File: config.mk
export PLATFORM = asap7
export DESIGN_NAME = branch_resolver
export DESIGN_NICKNAME = d
export VERILOG_FILES = /design/src/rtl/brr_pkg.sv /design/src/rtl/brr_queue.sv /design/src/rtl/branch_resolver.sv
export SDC_FILE = /design/constraint.sdc
export NUM_CORES = 1
export LEC_CHECK = 0
export BUFFER_PORTS_ARGS = -buffer_cell BUFx4_ASAP7_75t_R
export CAP_MARGIN = 20
export CORE_UTILIZATION = 35
export CORNER = TC
export CTS_CLUSTER_DIAMETER = 8
export DETAILED_ROUTE_END_ITERATION = 16
export GPL_TIMING_DRIVEN = 0
export SETUP_SLACK_MARGIN = 10.0
export SLEW_MARGIN = 20
export SYNTH_ARGS = -nofsm -noshare
export SYNTH_HDL_FRONTEND = slang
export SYNTH_SLANG_ARGS = --single-unit
export TNS_END_PERCENT = 20
File: constraint.sdc
# times in ps, capacitances in fF
create_clock -name brr_clock_in -period 500 [get_ports brr_clock_in]
set_input_delay 50 -clock brr_clock_in [delete_from_list [all_inputs] [get_ports brr_clock_in]]
set_output_delay 50 -clock brr_clock_in [all_outputs]
set_load 0.5 [all_outputs]
File: src/rtl/brr_pkg.sv
// brr_pkg: shared types for the branch resolver.
// Queue entry, FSM state and PC step.
package brr_pkg;

   typedef struct packed {
      logic        taken;
      logic [31:0] pc;
      logic [31:0] target;
   } brr_entry_t;

   typedef enum logic {
      RUN   = 1'b0,
      FLUSH = 1'b1
   } brr_state_t;

   localparam int INSN_BYTES = 4;

endpackage

File: src/rtl/brr_queue.sv
// brr_queue: circular in-order FIFO of predictions.
// Clear wins over push/pop; full is registered.
module brr_queue
   import brr_pkg::*;
#(
   parameter int DEPTH = 4
) (
   input  logic       clk,
   input  logic       rst_n,
   input  logic       push,
   input  brr_entry_t push_entry,
   input  logic       pop,
   input  logic       clear,
   output brr_entry_t head,
   output logic       full,
   output logic       empty
);

   localparam int PW = $clog2(DEPTH);
   localparam int CW = $clog2(DEPTH + 1);

   brr_entry_t        mem [DEPTH];
   logic [PW-1:0]     head_ptr;
   logic [PW-1:0]     tail_ptr;
   logic [CW-1:0]     count;
   logic [CW-1:0]     count_nxt;

   assign head  = mem[head_ptr];
   assign empty = (count == '0);

   // occupancy after this edge; push and pop together cancel
   always_comb begin
      count_nxt = count + CW'(push) - CW'(pop);
   end

   // entry storage, no reset needed
   always_ff @(posedge clk) begin
      if (push && !clear) begin
         mem[tail_ptr] <= push_entry;
      end
   end

   // pointers, occupancy and full flag
   always_ff @(posedge clk or negedge rst_n) begin
      if (!rst_n) begin
         head_ptr <= '0;
         tail_ptr <= '0;
         count    <= '0;
         full     <= 1'b0;
      end else if (clear) begin
         head_ptr <= '0;
         tail_ptr <= '0;
         count    <= '0;
         full     <= 1'b0;
      end else begin
         if (push) tail_ptr <= tail_ptr + 1'b1;
         if (pop)  head_ptr <= head_ptr + 1'b1;
         count <= count_nxt;
         full  <= (count_nxt == CW'(DEPTH));
      end
   end

endmodule

File: src/rtl/branch_resolver.sv
// branch_resolver: checks fetch predictions against execute.
// Drives predictor feedback, flush/redirect and a miss counter.
module branch_resolver
   import brr_pkg::*;
#(
   parameter int DEPTH  = 4,
   parameter int INDX_W = 10,
   parameter int CNT_W  = 16
) (
   input  logic              brr_clock_in,
   input  logic              brr_reset_in,
   input  logic              brr_push_in,
   input  logic              brr_push_taken_in,
   input  logic [31:0]       brr_push_pc_in,
   input  logic [31:0]       brr_push_target_in,
   output logic              brr_full_out,
   input  logic              brr_res_valid_in,
   input  logic              brr_res_taken_in,
   input  logic [31:0]       brr_res_target_in,
   output logic              brr_fb_we_out,
   output logic              brr_fb_taken_out,
   output logic [INDX_W-1:0] brr_fb_indx_out,
   output logic              brr_flush_out,
   output logic [31:0]       brr_redirect_pc_out,
   output logic [CNT_W-1:0]  brr_mispred_count_out
);

   brr_state_t state;
   brr_state_t state_nxt;
   brr_entry_t head;
   brr_entry_t push_entry;
   logic       q_full;
   logic       q_empty;
   logic       run;
   logic       res_ok;
   logic       mis;
   logic       push_ok;
   logic [31:0] corr_pc;

   assign run = (state == RUN);

   // resolve and mispredict decision against the queue head
   always_comb begin
      res_ok  = brr_res_valid_in & run & ~q_empty;
      mis     = res_ok &
                ((head.taken ^ brr_res_taken_in) |
                 (head.taken & brr_res_taken_in &
                  (head.target != brr_res_target_in)));
      push_ok = brr_push_in & run & (~q_full | res_ok) & ~mis;
      corr_pc = brr_res_taken_in ? brr_res_target_in
                                 : head.pc + 32'(INSN_BYTES);
   end

   assign push_entry = '{taken:  brr_push_taken_in,
                         pc:     brr_push_pc_in,
                         target: brr_push_target_in};

   brr_queue #(
      .DEPTH(DEPTH)
   ) u_queue (
      .clk        (brr_clock_in),
      .rst_n      (brr_reset_in),
      .push       (push_ok),
      .push_entry (push_entry),
      .pop        (res_ok),
      .clear      (mis),
      .head       (head),
      .full       (q_full),
      .empty      (q_empty)
   );

   assign brr_full_out = q_full;

   // FLUSH lasts exactly one cycle after a mispredict
   always_comb begin
      state_nxt = state;
      unique case (state)
         RUN:     if (mis) state_nxt = FLUSH;
         FLUSH:   state_nxt = RUN;
         default: state_nxt = RUN;
      endcase
   end

   // state register
   always_ff @(posedge brr_clock_in or negedge brr_reset_in) begin
      if (!brr_reset_in) state <= RUN;
      else               state <= state_nxt;
   end

   // registered feedback, flush, redirect and saturating counter
   always_ff @(posedge brr_clock_in or negedge brr_reset_in) begin
      if (!brr_reset_in) begin
         brr_fb_we_out         <= 1'b0;
         brr_fb_taken_out      <= 1'b0;
         brr_fb_indx_out       <= '0;
         brr_flush_out         <= 1'b0;
         brr_redirect_pc_out   <= '0;
         brr_mispred_count_out <= '0;
      end else begin
         brr_fb_we_out    <= res_ok;
         brr_fb_taken_out <= res_ok & brr_res_taken_in;
         brr_fb_indx_out  <= res_ok ? head.pc[INDX_W-1:0] : '0;
         brr_flush_out    <= mis;
         brr_redirect_pc_out <= mis ? corr_pc : '0;
         if (mis && (brr_mispred_count_out != '1)) begin
            brr_mispred_count_out <= brr_mispred_count_out + 1'b1;
         end
      end
   end

endmodule
# After elaboration in Yosys (flattened, before gate mapping)
# Memory sizes are Yosys's and may differ from the RTL's.
# Index checks and enable logic that the tools add are counted.
# word_totals
mem_bits_rw,260
output_inout_bits,62
mem_count,1
word_cells,56
input_bits,102
regBits,70
# memory_table
memory,depth,word_bits,rd,rd_ports_with_merged_regs,wr,line,text
u_queue.mem,4,65,1,0,1,brr_queue.sv:22,brr_entry_t mem [DEPTH];
# classes
n_eq_ne,3
muxes,13
reduce_logical,6
n_bitwise,16
n_addsub,6
# op_table
operator,count
two-way mux 32 bit,2
adder 32 x 3 -> 32 bit (second input constant),1
inequality test 32 bit,1
adder 16 x 1 -> 16 bit (second input constant),1
inequality test 16 bit (second input constant),1
two-way mux 10 bit,1
AND 1 bit,9
two-way mux 2 bit,4
adder 2 x 1 -> 2 bit (second input constant),2
two-way mux 1 bit,4
NOT 1 bit,4
nonzero test 2 bit,2
adder 3 x 1 -> 3 bit,1
equality test 3 bit (second input constant),1
logical NOT 3 bit,1
two-way mux 3 bit,1
subtractor 3 x 1 -> 3 bit,1
logical AND 1 bit,2
bitwise OR 1 bit,2
case mux 1 bit (2 select lines),1
logical NOT 1 bit,1
bitwise XOR 1 bit,1

# Depth between registers and ports, before layout
# Gate-level depths: netlist of the first run.
# An unclocked memory read counts as a cell.
# depth
ltp_word,11
ltp_mapped,17
ltp_nobuf,11

# Hierarchy
# From an unflattened synthesis of the first run, not the netlist that was laid out.
# hier_totals
cells_unflattened,1961
area_unflattened_um2,243.005
# modules_own_cells
module,cells_each,instances,seq_area_each_um2,area_each_um2
brr_queue,1564,1,78.849,187.003
branch_resolver,397,1,23.124,56.002

# Worst setup path after synthesis of the first run
# No wires, ideal clock.
# synth_timing
kind,register to register
from,reg u_queue.head_ptr[1]
to,reg u_queue.full
t_required_ps,476.9
setup_slack_ps,-36.0
n_path_buf,5
stages_incl_launch_ff,16
synth_period_minus_slack_ps,536.0
arrival_time_ps,512.9
setup_ps,23.1
path_cell_list,DFFASRHQNx1 BUFx6f INVx4 BUFx2 AOI211x1 OAI21x1 AND4x1 AND5x1 AND5x1 AO21x2 BUFx12f BUFx6f BUFx6f AND3x4 FAx1 AND4x1
# synth_between
elab_chain_cells,11
elab_cells_between_ends,13
cone_classes,add/sub: 2; eq/ne: 2; mux: 1; bitwise: 7; memory: 1
# synth_lines
item,line,text
"start, declared",brr_queue.sv:23,logic [PW-1:0] head_ptr;
"start signal, assigned",brr_queue.sv:57,if (pop) head_ptr <= head_ptr + 1'b1;
memory read (4 x 65 bit) (*),--,
inequality test 32 bit or AND 1 bit (tied branches),"branch_resolver.sv:48, branch_resolver.sv:47",
AND 1 bit,branch_resolver.sv:47,(head.taken & brr_res_taken_in &
bitwise OR 1 bit (*),branch_resolver.sv:46,((head.taken ^ brr_res_taken_in) |
AND 1 bit (*),branch_resolver.sv:45,mis = res_ok &
NOT 1 bit,branch_resolver.sv:49,push_ok = brr_push_in & run & (~q_full | res_ok) & ~mis;
AND 1 bit,branch_resolver.sv:49,
adder 3 x 1 -> 3 bit,brr_queue.sv:33,count_nxt = count + CW'(push) - CW'(pop);
subtractor 3 x 1 -> 3 bit,brr_queue.sv:33,
equality test 3 bit,brr_queue.sv:59,full <= (count_nxt == CW'(DEPTH));
two-way mux 1 bit (*),brr_queue.sv:50,end else if (clear) begin
"end signal, assigned",brr_queue.sv:59,
"end, declared",brr_queue.sv:15,"output logic full,"
# Every way passes the cells marked *; elsewhere a longest branch is shown, timed or not.
# A chain may end at the register's enable or synchronous reset.

# Worst setup path in the final report of the first run
# layout_timing
from,reg u_queue.head_ptr[1]
to,reg u_queue.count[1]
# layout_between
elab_chain_cells,10
elab_cells_between_ends,12
cone_classes,add/sub: 2; eq/ne: 1; mux: 1; bitwise: 7; memory: 1
# layout_lines
item,line,text
memory read (4 x 65 bit) (*),--,
inequality test 32 bit or AND 1 bit (tied branches),"branch_resolver.sv:48, branch_resolver.sv:47",
AND 1 bit,branch_resolver.sv:47,
bitwise OR 1 bit (*),branch_resolver.sv:46,
AND 1 bit (*),branch_resolver.sv:45,
NOT 1 bit,branch_resolver.sv:49,
AND 1 bit,branch_resolver.sv:49,
adder 3 x 1 -> 3 bit,brr_queue.sv:33,
subtractor 3 x 1 -> 3 bit,brr_queue.sv:33,
two-way mux 3 bit (*),brr_queue.sv:50,
"end signal, assigned",brr_queue.sv:58,count <= count_nxt;
"end, declared",brr_queue.sv:25,logic [CW-1:0] count;
# Marks and branches as above.

==> key figures, run 1 <==
Place
  – DP Area: 269.9 sq um
  – GP Congestion: 0.5931
  – Post-placement cell count: 2,348
  – Port buffer count: 163
  – Detailed Place HPWL: 5.271 mm

Worst setup path
  – CP required: 578 ps
  – Reg2Reg Launch Point: u_queue.head_ptr[1]$_DFFE_PN0P_
  – Crit Path Class: reg2reg
  – CP Launch Point: u_queue.head_ptr[1]$_DFFE_PN0P_
  – CP Max Fanout: 5
  – CP Launch Type: register
  – Data arrival time of the critical path: 598 ps
  – Crit. End Element: register

Route
  – Total number of vias: 18,680
  – Drt pass-1 iters: 4
  – DRC: 0
  – Vias per cell: 7.312
  – 1st-iter DRT viols: ~380
  – Wire per inst: 2.809 microns
  – Final wirelength: 7.176 mm
  – Routed Antenna Nets: 0

Clock tree
  – Num CTS Buffers: 26
  – CTS tree: done
  – H-tree depth: 1
  – Clock Sinks: 329
  – Worst-skew pair later-pin latency: 100 ps
  – Clock-pin transition on the worst setup and hold timing paths: ~16 ps
  – Clk buf depth: 3
  – CTS root buffer: BUFx8

Yosys
  – Seq/Total Area, Yosys: 0.4204
  – Synth area leader: DFFHQNx1
  – Syn Inst Count: 1,874
  – Flops & latches, synth: about 330
  – Synth warn: 1
  – Post-Syn Area: approximately 240 sq um
  – Mean Syn Cell Area: roughly 0.13 sq um
  – Yosys cell types: 43
  – Dominant cells by area after synthesis: DFFHQNx1 31%, DFFASRHQNx1 11%, AO21x1 7.0%, AND3x1 5.6%, NOR2x1 5.5%
  – Most used DFF post-synth: DFFHQNx1
  – Top-count cell post-synth: DFFHQNx1
  – Ys async rst share: 0.2097
  – Top cell type's share of synthesized area: 0.3126
  – Post-synth top cells: 260 x DFFHQNx1, 227 x INVx1, 195 x AO21x1

Job
  – Max_cap viols: 0

STA
  – Worst-Margin Slew: 170.5 ps
  – Hold_ws: 3.846 ps
  – Max-slew violation count: 0
  – Max_slew headroom: 0.4671
  – Final period util: 1.039
  – Highest clock rate: slightly below 2000 MHz
  – Setup violators final: 89
  – Hold Fails Final Rpt: 0
  – PnR worst setup slack: -19.67 ps
  – RSZ-0062 raised after global routing: yes
  – Tmin final: 519.7 ps
  – Clock Skews: 11.63 ps

GRT
  – Number of global-route vias before repair: 16,530
  – Overall global routing resource usage: 0.1043
  – Pin count of the biggest net entering global routing: 46
  – GRT Residual Overflow: 0
  – First-pass GRT wire length: 10.18 mm

Die
  – Initial core utilization: 0.3521
  – # rows: just under 100
  – I/O pin count: 164
  – Die ar.: 802.2 sq um
  – Die width: between 20 and 30 microns
  – Core area: roughly 690 sq um
  – Die Ht: 28.32 microns

Finish
  – Register area: 102.0 sq um
  – Fill cells: 3,436
  – Multi-input combinational cell area: 119.0 sq um
  – Cell Count, Final, Fillers Out: 2,555
  – Share of cells above drive strength 1: 0.4126
  – Final Net Count: roughly 2,400
  – Area grow syn2layout: 22.69%
  – ANT cells: 0
  – Final instance area: 297.6 sq um

Worst hold path
  – Worst Hold Launch: brr_res_target_in[20]
  – HP Class: in2reg

Power and ir drop
  – PD cells: 15,770 nW/um^2
  – Lkg Pwr: 258.9 nW
  – Maximum vdd drop: 4958 uV

Run status
  – Outcome: finished, violations left
  – Failing checks: negative setup slack
==> report_power, final <==
part,switching [mW],internal (mW),total [mW]
combinational,1.08,1.22,2.29
sequential,0.226,1.40,1.62
clock,0.360,0.418,0.778
total,1.66,3.03,4.69
==> cells in the final DEF, fill, tap and decap left out, drive strengths merged <==
master	count
AND3	157
XNOR2	47
AO21	325
AOI22	5
AOI21	19
CKINVDC	8
AND5	8
OA33	1
BUF	486
OA211	76
NOR2	152
OA222	3
AND2	86
INV	239
AO22	3
OR2	43
OAI21	35
NAND3	9
FA	1
OA31	2
OA22	2
XOR2	10
OA21	30
TIEHI	69
OR4	9
NAND2	104
OR3	30
AO211	8
DFFHQN	260
AOI211	3
AND4	13
DFFASRHQN	69
==> repair_timing <==
| item | CTS | global route |
|---|---|---|
| setup buffers | 10 | 3 |
| hold buffers | 141 | 1 |
| pin swaps | 10 | 7 |
| resized for setup | 43 | 39 |
| endpoints found under the hold margin | 334 | 1 |
| gates cloned | 3 | 2 |
| endpoints found under the setup margin | 169 | 263 |
==> through the flow <==
step                total power [mW]  utilization  setup TNS [ps]  worst slack, ps
floorplan                      3.416            -          -25.75           -21.39
global placement               3.816       0.3919          -228.9           -84.57
detailed placement             3.830       0.3919          -237.9           -88.82
CTS                            4.656       0.4298          -28.03           -14.93
global route                   4.822       0.4321           -1028           -25.24
finish                         4.694       0.4321          -463.5           -19.67
==> worst paths after layout <==
kind	to	slack, ps	depth (start not counted)
max	u_queue.count[1]$_DFF_PN0_	-20	16
min	brr_redirect_pc_out[20]$_DFF_PN0_	4	4
max reg2reg	u_queue.count[1]$_DFF_PN0_	-20	16
min reg2reg	u_queue.mem[1][64]$_DFFE_PP_	56	1
max in group asynchronous	brr_mispred_count_out[11]$_DFFE_PN0P_	384	5
min in group asynchronous	u_queue.tail_ptr[1]$_DFFE_PN0P_	14	4
==> per-layer routing <==
layer	vias up	track usage	wire [microns]
M4	170	0.02846	755
M3	1255	0.2165	3496
M2	10350	0.2439	2748
M7	-	0	0
M6	0	0.0006938	4
M1	6910	-	-
M5	2	0.01741	173
==> state kept, by name (all words and copies together) (netlist names) <==
name and cells:
u_queue.tail_ptr 2, u_queue.mem 260, u_queue.full 1, brr_mispred_count_out 16
brr_fb_indx_out 10, brr_redirect_pc_out 32, brr_flush_out 1, u_queue.count 3
brr_fb_taken_out 1, brr_fb_we_out 1, u_queue.head_ptr 2
==> critical path, stage by stage, from the launching register on <==
cell and delay (ps):
DFFASRHQNx1 68, BUFx3 31, BUFx12f 22, BUFx12f 20, NAND2x1 10, OA21x2 26, OA22x2 24, AND5x1 40
AND4x1 35, AND5x2 44, AO21x2 28, BUFx12f 19, BUFx12f 14, AND3x4 24, FAx1 50, BUFx3 29
NOR2x1 10
==> cell families (layout without fill, tap and decap cells) <==
group	after synthesis	count (layout)	share of synthesized area
xor gates and xnor gates	57	57	0.03829
AOI/OAI and AO/OA	512	512	0.2206
DFF	329	329	0.4204
other	1	69	0.0001803
and+or+nand+nor	611	611	0.2271
buffers and inverters	363	733	0.09264
adders and majority gates	1	1	0.0008416
==> layout make-up <==
type | instances | area share
well taps | 243 | 0.02381
flip-flops and latches | 329 | 0.3427
plain buffers | 132 | 0.04787
tie cells | 69 | 0.01014
clock buffers | 31 | 0.03062
repair buffers | 323 | 0.09765
inverters | 230 | 0.03405
multi-input cells | 1181 | 0.3998
clock inverters | 17 | 0.01342
Note: power is estimated with default switching activity, not from simulation.
==> inputs of run 2 (changes only) <==
- SKIP_LAST_GASP: default -> 1
==> key figures, run 2 (synthesized netlist as in run 1, its figures left out) <==
Finish
  – Most frequent cells in the layout: 260 x DFFHQNx1, 227 x INVx1, 203 x BUFx2
  – Max reg flops: 260 (unchanged)
  – Largest reg by FF count: u_queue.mem
  – ANT cells: 0 (unchanged)
  – Most common cell after layout, fill and taps aside: DFFHQNx1
  – Share of cells above drive strength 1: 0.4105 (-0.002163)
  – Area grow syn2layout: 22.40%
  – Largest registers: u_queue.mem: 260 flops, brr_redirect_pc_out: 32 flops, brr_mispred_count_out: 16 flops
  – Final Net Count: 2,395 (unchanged)

Route
  – Vias per cell: 7.295 (-0.24%)
  – DR WL M3: 3.501 mm (+0.14%)
  – Total number of vias: 18,640 (-0.24%)
  – Final wirelength: 7.176 mm (unchanged)
  – Wire per inst: 2.809 microns (unchanged)
  – DRC: 0 (unchanged)
  – Routed M4 length: 743 microns (-1.6%)
  – Routed Antenna Nets: 0 (unchanged)
  – Drt pass-1 iters: 4 (unchanged)
  – 1st-iter DRT viols: 374 (-1.1%)
  – Wl on M2: 2.754 mm (+0.22%)

GRT
  – Number of global-route vias before repair: 16,530 (unchanged)
  – Pin count of the biggest net entering global routing: 46 (unchanged)
  – First-pass GRT wire length: 10.18 mm (unchanged)
  – GRT Residual Overflow: 0 (unchanged)
  – Overall global routing resource usage: 0.1043 (unchanged)

Die
  – Die width: 28.32 microns (unchanged)
  – I/O pin count: 164 (unchanged)
  – Die ar.: 802.2 sq um (unchanged)
  – Core area: 688.7 sq um (unchanged)
  – # rows: 97 (unchanged)
  – Initial core utilization: 0.3521 (unchanged)
  – Die Ht: 28.32 microns (unchanged)

Worst setup path
  – CP cell instances: BUFx3 > BUFx12f > BUFx12f > NAND2x1 > OA21x2 > OA22x2 > AND5x1 > AND4x1 > AND5x2 > AO21x2 > BUFx12f > BUFx12f > AND3x4 > FAx1 > BUFx3 > NOR2x1
  – Crit Path Class: reg2reg
  – CP max-delay cell: DFFASRHQNx1
  – Data arrival time of the critical path: 599 ps (about the same)
  – CP Launch Type: register
  – CP Max Fanout: 5 (unchanged)
  – CP required: 577 ps (about the same)
  – Max incr delay on CP: 68 ps (about the same)
  – Crit. End Element: register
  – Crit path top cell by count: BUFx12f

Place
  – Port buffer count: 163 (unchanged)
  – Detailed Place HPWL: 5.271 mm (unchanged)
  – Setup WS pre-CTS: -88.82 ps (unchanged)
  – GP Congestion: 0.5931 (unchanged)

Clock tree
  – Clk buf depth: 3 (unchanged)
  – CTS tree: done
  – Num CTS Buffers: 26 (unchanged)
  – Clock-pin transition on the worst setup and hold timing paths: 17 ps (about the same)
  – Worst-skew pair later-pin latency: 99 ps (about the same)
  – Clock Sinks: 329 (unchanged)
  – CTS root buffer: BUFx8
  – H-tree depth: 1 (unchanged)

Run status
  – Failing checks: negative setup slack
  – Outcome: finished, violations left

Power and ir drop
  – Clock power frac: 0.166 (about the same)
  – Sequential Power Share: 0.346 (about the same)
  – Maximum vdd drop: 4965 uV (+0.14%)
  – Switching power: 1.664 mW (about the same)
  – Lkg Pwr: 257.0 nW (-0.74%)
  – Total power: 4.683 mW (-0.23%)
  – PD cells: 15,770 nW/um^2 (about the same)
  – Pint: 3.019 mW (-0.36%)
  – Combinational power share: 0.487 (-0.002)
  – Sw Share: 0.3553 (+0.0008826)

STA
  – PnR worst setup slack: -21.37 ps (-1.695 ps)
  – Max-slew violation count: 0 (unchanged)
  – Max_slew headroom: 0.4851 (+0.01806)
  – RSZ-0062 raised after global routing: yes
  – Clock Skews: 10.81 ps (-0.8170 ps)
  – Highest clock rate: 1918 MHz (-0.32%)
  – Setup violators final: 113 (+27%)
  – Final period util: 1.043 (+0.003390)
  – Hold Fails Final Rpt: 0 (unchanged)
  – Tmin final: 521.4 ps (+1.695 ps)
  – Worst-Margin Slew: 164.8 ps (-5.778 ps)
  – TNS Setup: -586.0 ps (-122.5 ps)

Worst hold path
  – HP Class: in2reg

Job
  – Max_cap viols: 0 (unchanged)
[run 2: cell types whose count changed in the layout (fill, tap and decap cells not counted)]
cell	previous run	this run
AO21x1	187	190
BUFx2	192	203
BUFx6f	27	21
AND3x1	152	154
BUFx3	39	38
AND3x2	2	0
AO21x2	138	135
BUFx4f	26	22
[run 2: through the flow]
step | hold WS, ps | util | cell area, sq um | cells
floorplan | 28.84 | - | 246.2 | 1942
CTS | 0.2231 | 0.4296 | 295.9 | 2549
detailed placement | 56.81 | 0.3919 | 269.9 | 2348
global route | 0.2488 | 0.4310 | 296.9 | 2555
finish | 4.213 | 0.4310 | 296.9 | 2555
global placement | 56.74 | 0.3919 | 269.9 | 2348
[run 2: area by class of cell]
cell class	instances	area, sq um
well taps	243	7.086
fillers	3443	391.9
inverters	230	10.13
multi-input cells	1181	118.9
repair buffers	323	29.06
plain buffers	132	13.62
clock inverters	17	3.995
clock buffers	31	9.113
flip-flops and latches	329	102.0
tie cells	69	3.018
[run 2: worst paths after layout]
kind | slack (ps) | startpoint | cells after the start | to
min | 4 | brr_push_pc_in[29] | 3 | u_queue.mem[2][61]$_DFFE_PP_
max | -21 | u_queue.head_ptr[1]$_DFFE_PN0P_ | 16 | u_queue.count[1]$_DFF_PN0_
min reg2reg | 56 | u_queue.mem[1][64]$_DFFE_PP_ | 1 | u_queue.mem[1][64]$_DFFE_PP_
max in group asynchronous | 381 | brr_reset_in | 5 | brr_mispred_count_out[11]$_DFFE_PN0P_
max reg2reg | -21 | u_queue.head_ptr[1]$_DFFE_PN0P_ | 16 | u_queue.count[1]$_DFF_PN0_
min in group asynchronous | 16 | brr_reset_in | 4 | u_queue.tail_ptr[1]$_DFFE_PN0P_
[run 2: routing by layer]
| metal | global-route usage | part of all wire | up-vias |
|---|---|---|---|
| M1 | - | - | 6910 |
| M2 | 0.2439 | 0.38 | 10300 |
| M3 | 0.2165 | 0.49 | 1241 |
| M4 | 0.02846 | 0.10 | 183 |
| M5 | 0.01741 | 0.024 | 2 |
| M6 | 0.0006938 | 0.00056 | 0 |
| M7 | 0 | 0 | - |
[run 2: power groups by stage]
| stage | registers [mW] | logic (mW) | clock network [mW] |
|---|---|---|---|
| after floorplan | 1.62 | 1.80 | 0 |
| after global placement | 1.65 | 2.17 | 0 |
| after detailed placement | 1.65 | 2.18 | 0 |
| after CTS | 1.62 | 2.25 | 0.782 |
| after global routing | 1.64 | 2.36 | 0.808 |
| final | 1.62 | 2.28 | 0.778 |
[run 2: repair_timing]
action,CTS,global route
gates cloned,3,2
pin swaps,10,4
endpoints found under the setup margin,169,263
hold buffers,141,1
hold endpoints to repair,334,1
resized for setup,40,10
setup buffers,10,3
[run 2: critical path: cells and delay by family (launching register included)]
kind	cells	cell delay [ps]
compound gates	3	78
fa+ha+maj	1	50
buf+inv	6	134
flops	1	68
simple gates	6	164
==> inputs of run 3 (changes only) <==
- REMOVE_ABC_BUFFERS: default -> 1
- clock period: 500 -> 600 ps (I/O delays scaled with it)
==> key figures, run 3 (synthesized netlist as in run 1, its figures left out) <==
Run status
  – Outcome: complete, no violations

Finish
  – Share of cells above drive strength 1: 0.3739 (-0.03655)
  – Most frequent cells in the layout: 260 x DFFHQNx1, 227 x INVx1, 195 x AO21x1
  – Max reg flops: 260 (unchanged)
  – Final instance area: 291.1 sq um (-1.9%)
  – ANT cells: 0 (unchanged)
  – Largest registers: u_queue.mem: 260 flops, brr_redirect_pc_out: 32 flops, brr_mispred_count_out: 16 flops
  – Final Net Count: 2,269 (-5.3%)
  – Most common cell after layout, fill and taps aside: DFFHQNx1
  – Cell Count, Final, Fillers Out: 2,428 (-5.0%)
  – Area grow syn2layout: 20.04%
  – Largest reg by FF count: u_queue.mem

Job
  – Max_cap viols: 0 (unchanged)

Worst setup path
  – Crit Path Class: reg2reg
  – Worst Setup EP: u_queue.mem[3][57]$_DFFE_PP_
  – CP Launch Point: u_queue.head_ptr[1]$_DFFE_PN0P_
  – Crit. End Element: register
  – Data arrival time of the critical path: 655 ps (+56 ps)
  – R2R Path End: u_queue.mem[3][57]$_DFFE_PP_
  – CP required: 681 ps (+103 ps)
  – CP Launch Type: register
  – CP Max Fanout: 25 (+20)
  – FF-to-FF setup slack: 26 ps (+48 ps)
  – Reg2Reg Launch Point: u_queue.head_ptr[1]$_DFFE_PN0P_
  – Reg2reg path depth: 19 (+3)

Clock tree
  – Clk buf depth: 3 (unchanged)
  – Clock Sinks: 329 (unchanged)
  – Worst-skew pair later-pin latency: 101 ps (+2 ps)
  – CTS root buffer: BUFx8
  – Num CTS Buffers: 25 (-3.8%)
  – CTS tree: done
  – H-tree depth: 1 (unchanged)
  – Clock-pin transition on the worst setup and hold timing paths: 19 ps (+2 ps)

Die
  – Die Ht: 28.32 microns (unchanged)
  – Die ar.: 802.2 sq um (unchanged)
  – # rows: 97 (unchanged)
  – Die width: 28.32 microns (unchanged)
  – Initial core utilization: 0.3521 (unchanged)
  – Core area: 688.7 sq um (unchanged)
  – I/O pin count: 164 (unchanged)

Worst hold path
  – HP Class: in2reg
  – Worst Hold Launch: brr_res_target_in[29]

Place
  – GP Congestion: 0.5362 (-9.6%)
  – Detailed Place HPWL: 4.213 mm (-20%)
  – Post-placement cell count: 2,287 (-2.6%)
  – Port buffer count: 163 (unchanged)
  – DP Area: 270.3 sq um (+0.14%)

Route
  – Routed M4 length: 541 microns (-27%)
  – Final wirelength: 5.929 mm (-17%)
  – Wl on M2: 2.375 mm (-14%)
  – Wire per inst: 2.442 microns (-13%)
  – 1st-iter DRT viols: 298 (-20%)
  – Drt pass-1 iters: 4 (unchanged)
  – DRC: 0 (unchanged)
  – Routed Antenna Nets: 0 (unchanged)
  – DR WL M3: 2.830 mm (-19%)
  – Total number of vias: 16,980 (-8.9%)
  – Vias per cell: 6.994 (-4.1%)

GRT
  – Pin count of the biggest net entering global routing: 70 (+52%)
  – Overall global routing resource usage: 0.08645 (-0.01784)
  – Number of global-route vias before repair: 15,670 (-5.2%)
  – First-pass GRT wire length: 8.804 mm (-14%)
  – GRT Residual Overflow: 0 (unchanged)

STA
  – TNS Setup: 0 ps (+586.0 ps)
  – Setup violators final: 0 (-100%)
  – Hold Fails Final Rpt: 0 (unchanged)
  – Hold_ws: 4.933 ps (+0.7198 ps)
  – Final period util: 0.9563 (-0.08645)
  – Highest clock rate: 1743 MHz (-9.1%)
  – Worst-Margin Slew: 225.7 ps (+60.93 ps)
  – RSZ-0062 raised after global routing: no
  – Tmin final: 573.8 ps (+52.40 ps)
  – Clock Skews: 12.94 ps (+2.135 ps)
  – Max-slew violation count: 0 (unchanged)
  – Max_slew headroom: 0.2947 (-0.1904)

Power and ir drop
  – PD cells: 13,070 nW/um^2 (-17%)
  – Total power: 3.806 mW (-19%)
  – Lkg Pwr: 259.2 nW (+0.88%)
  – Maximum vdd drop: 4036 uV (-19%)
## run 3: area by class of cell
class	count	area, sq um
tie cells	69	3.018
repair inverters	1	0.08748
inverters	230	10.60
clock buffers	31	8.704
fillers	3348	397.6
flip-flops and latches	329	102.0
clock inverters	15	3.003
repair buffers	329	38.23
multi-input cells	1181	118.4
well taps	243	7.086
## run 3: worst min path at each step
stage                                                    to  slack [ps]  cells after the start
after global placement         u_queue.mem[1][64]$_DFFE_PP_          55                      1
final                     brr_redirect_pc_out[29]$_DFF_PN0_           5                      4
after CTS                 brr_redirect_pc_out[29]$_DFF_PN0_         0.5                      4
after floorplan                brr_fb_indx_out[0]$_DFF_PN0_          39                      0
after detailed placement       u_queue.mem[1][64]$_DFFE_PP_          57                      1
after global routing      brr_redirect_pc_out[31]$_DFF_PN0_           2                      2
## run 3: routing by layer
metal  GRT usage  part of all wire  vias up
M1             -                 -     6666
M2        0.2077              0.40     9289
M3        0.1756              0.48      921
M4       0.02048             0.091      106
M5       0.01726             0.031        0
M6             0                 0        0
M7             0                 0        -
## run 3: where the power goes
group / total [mW] / internal [mW] / switching (mW)
logic: 1.86 / 1.03 / 0.829
registers: 1.35 / 1.16 / 0.182
clock network: 0.605 / 0.324 / 0.280
## run 3: stage by stage
| stage | util | setup WS [ps] |
|---|---|---|
| floorplan | - | -1093 |
| global placement | 0.3730 | -1747 |
| detailed placement | 0.3924 | -181.4 |
| CTS | 0.4212 | 8.495 |
| global route | 0.4227 | 12.15 |
| finish | 0.4227 | 26.23 |
## run 3: repair_timing
item                                    4_1_cts  5_1_grt
hold buffers                                 70        0
cloned                                        2        2
setup buffers                                17        8
endpoints found under the hold margin       162        0
resized for setup                            23       14
pin swaps                                     4        6
endpoints found under the setup margin      317      101
## run 3: worst max-delay path: stages (launching register included)
cell and delay [ps]:
DFFASRHQNx1 68, BUFx6f 27, BUFx12f 18, BUFx12f 16, BUFx12f 17, BUFx12f 17
BUFx12f 18, AND2x4 18, AO21x1 23, XNOR2x2 29, OA211x2 26, AND4x2 40
AND5x2 38, AO21x2 29, BUFx12f 20, BUFx3 21, BUFx4f 30, BUFx12f 28
AND3x1 30, AO21x2 17
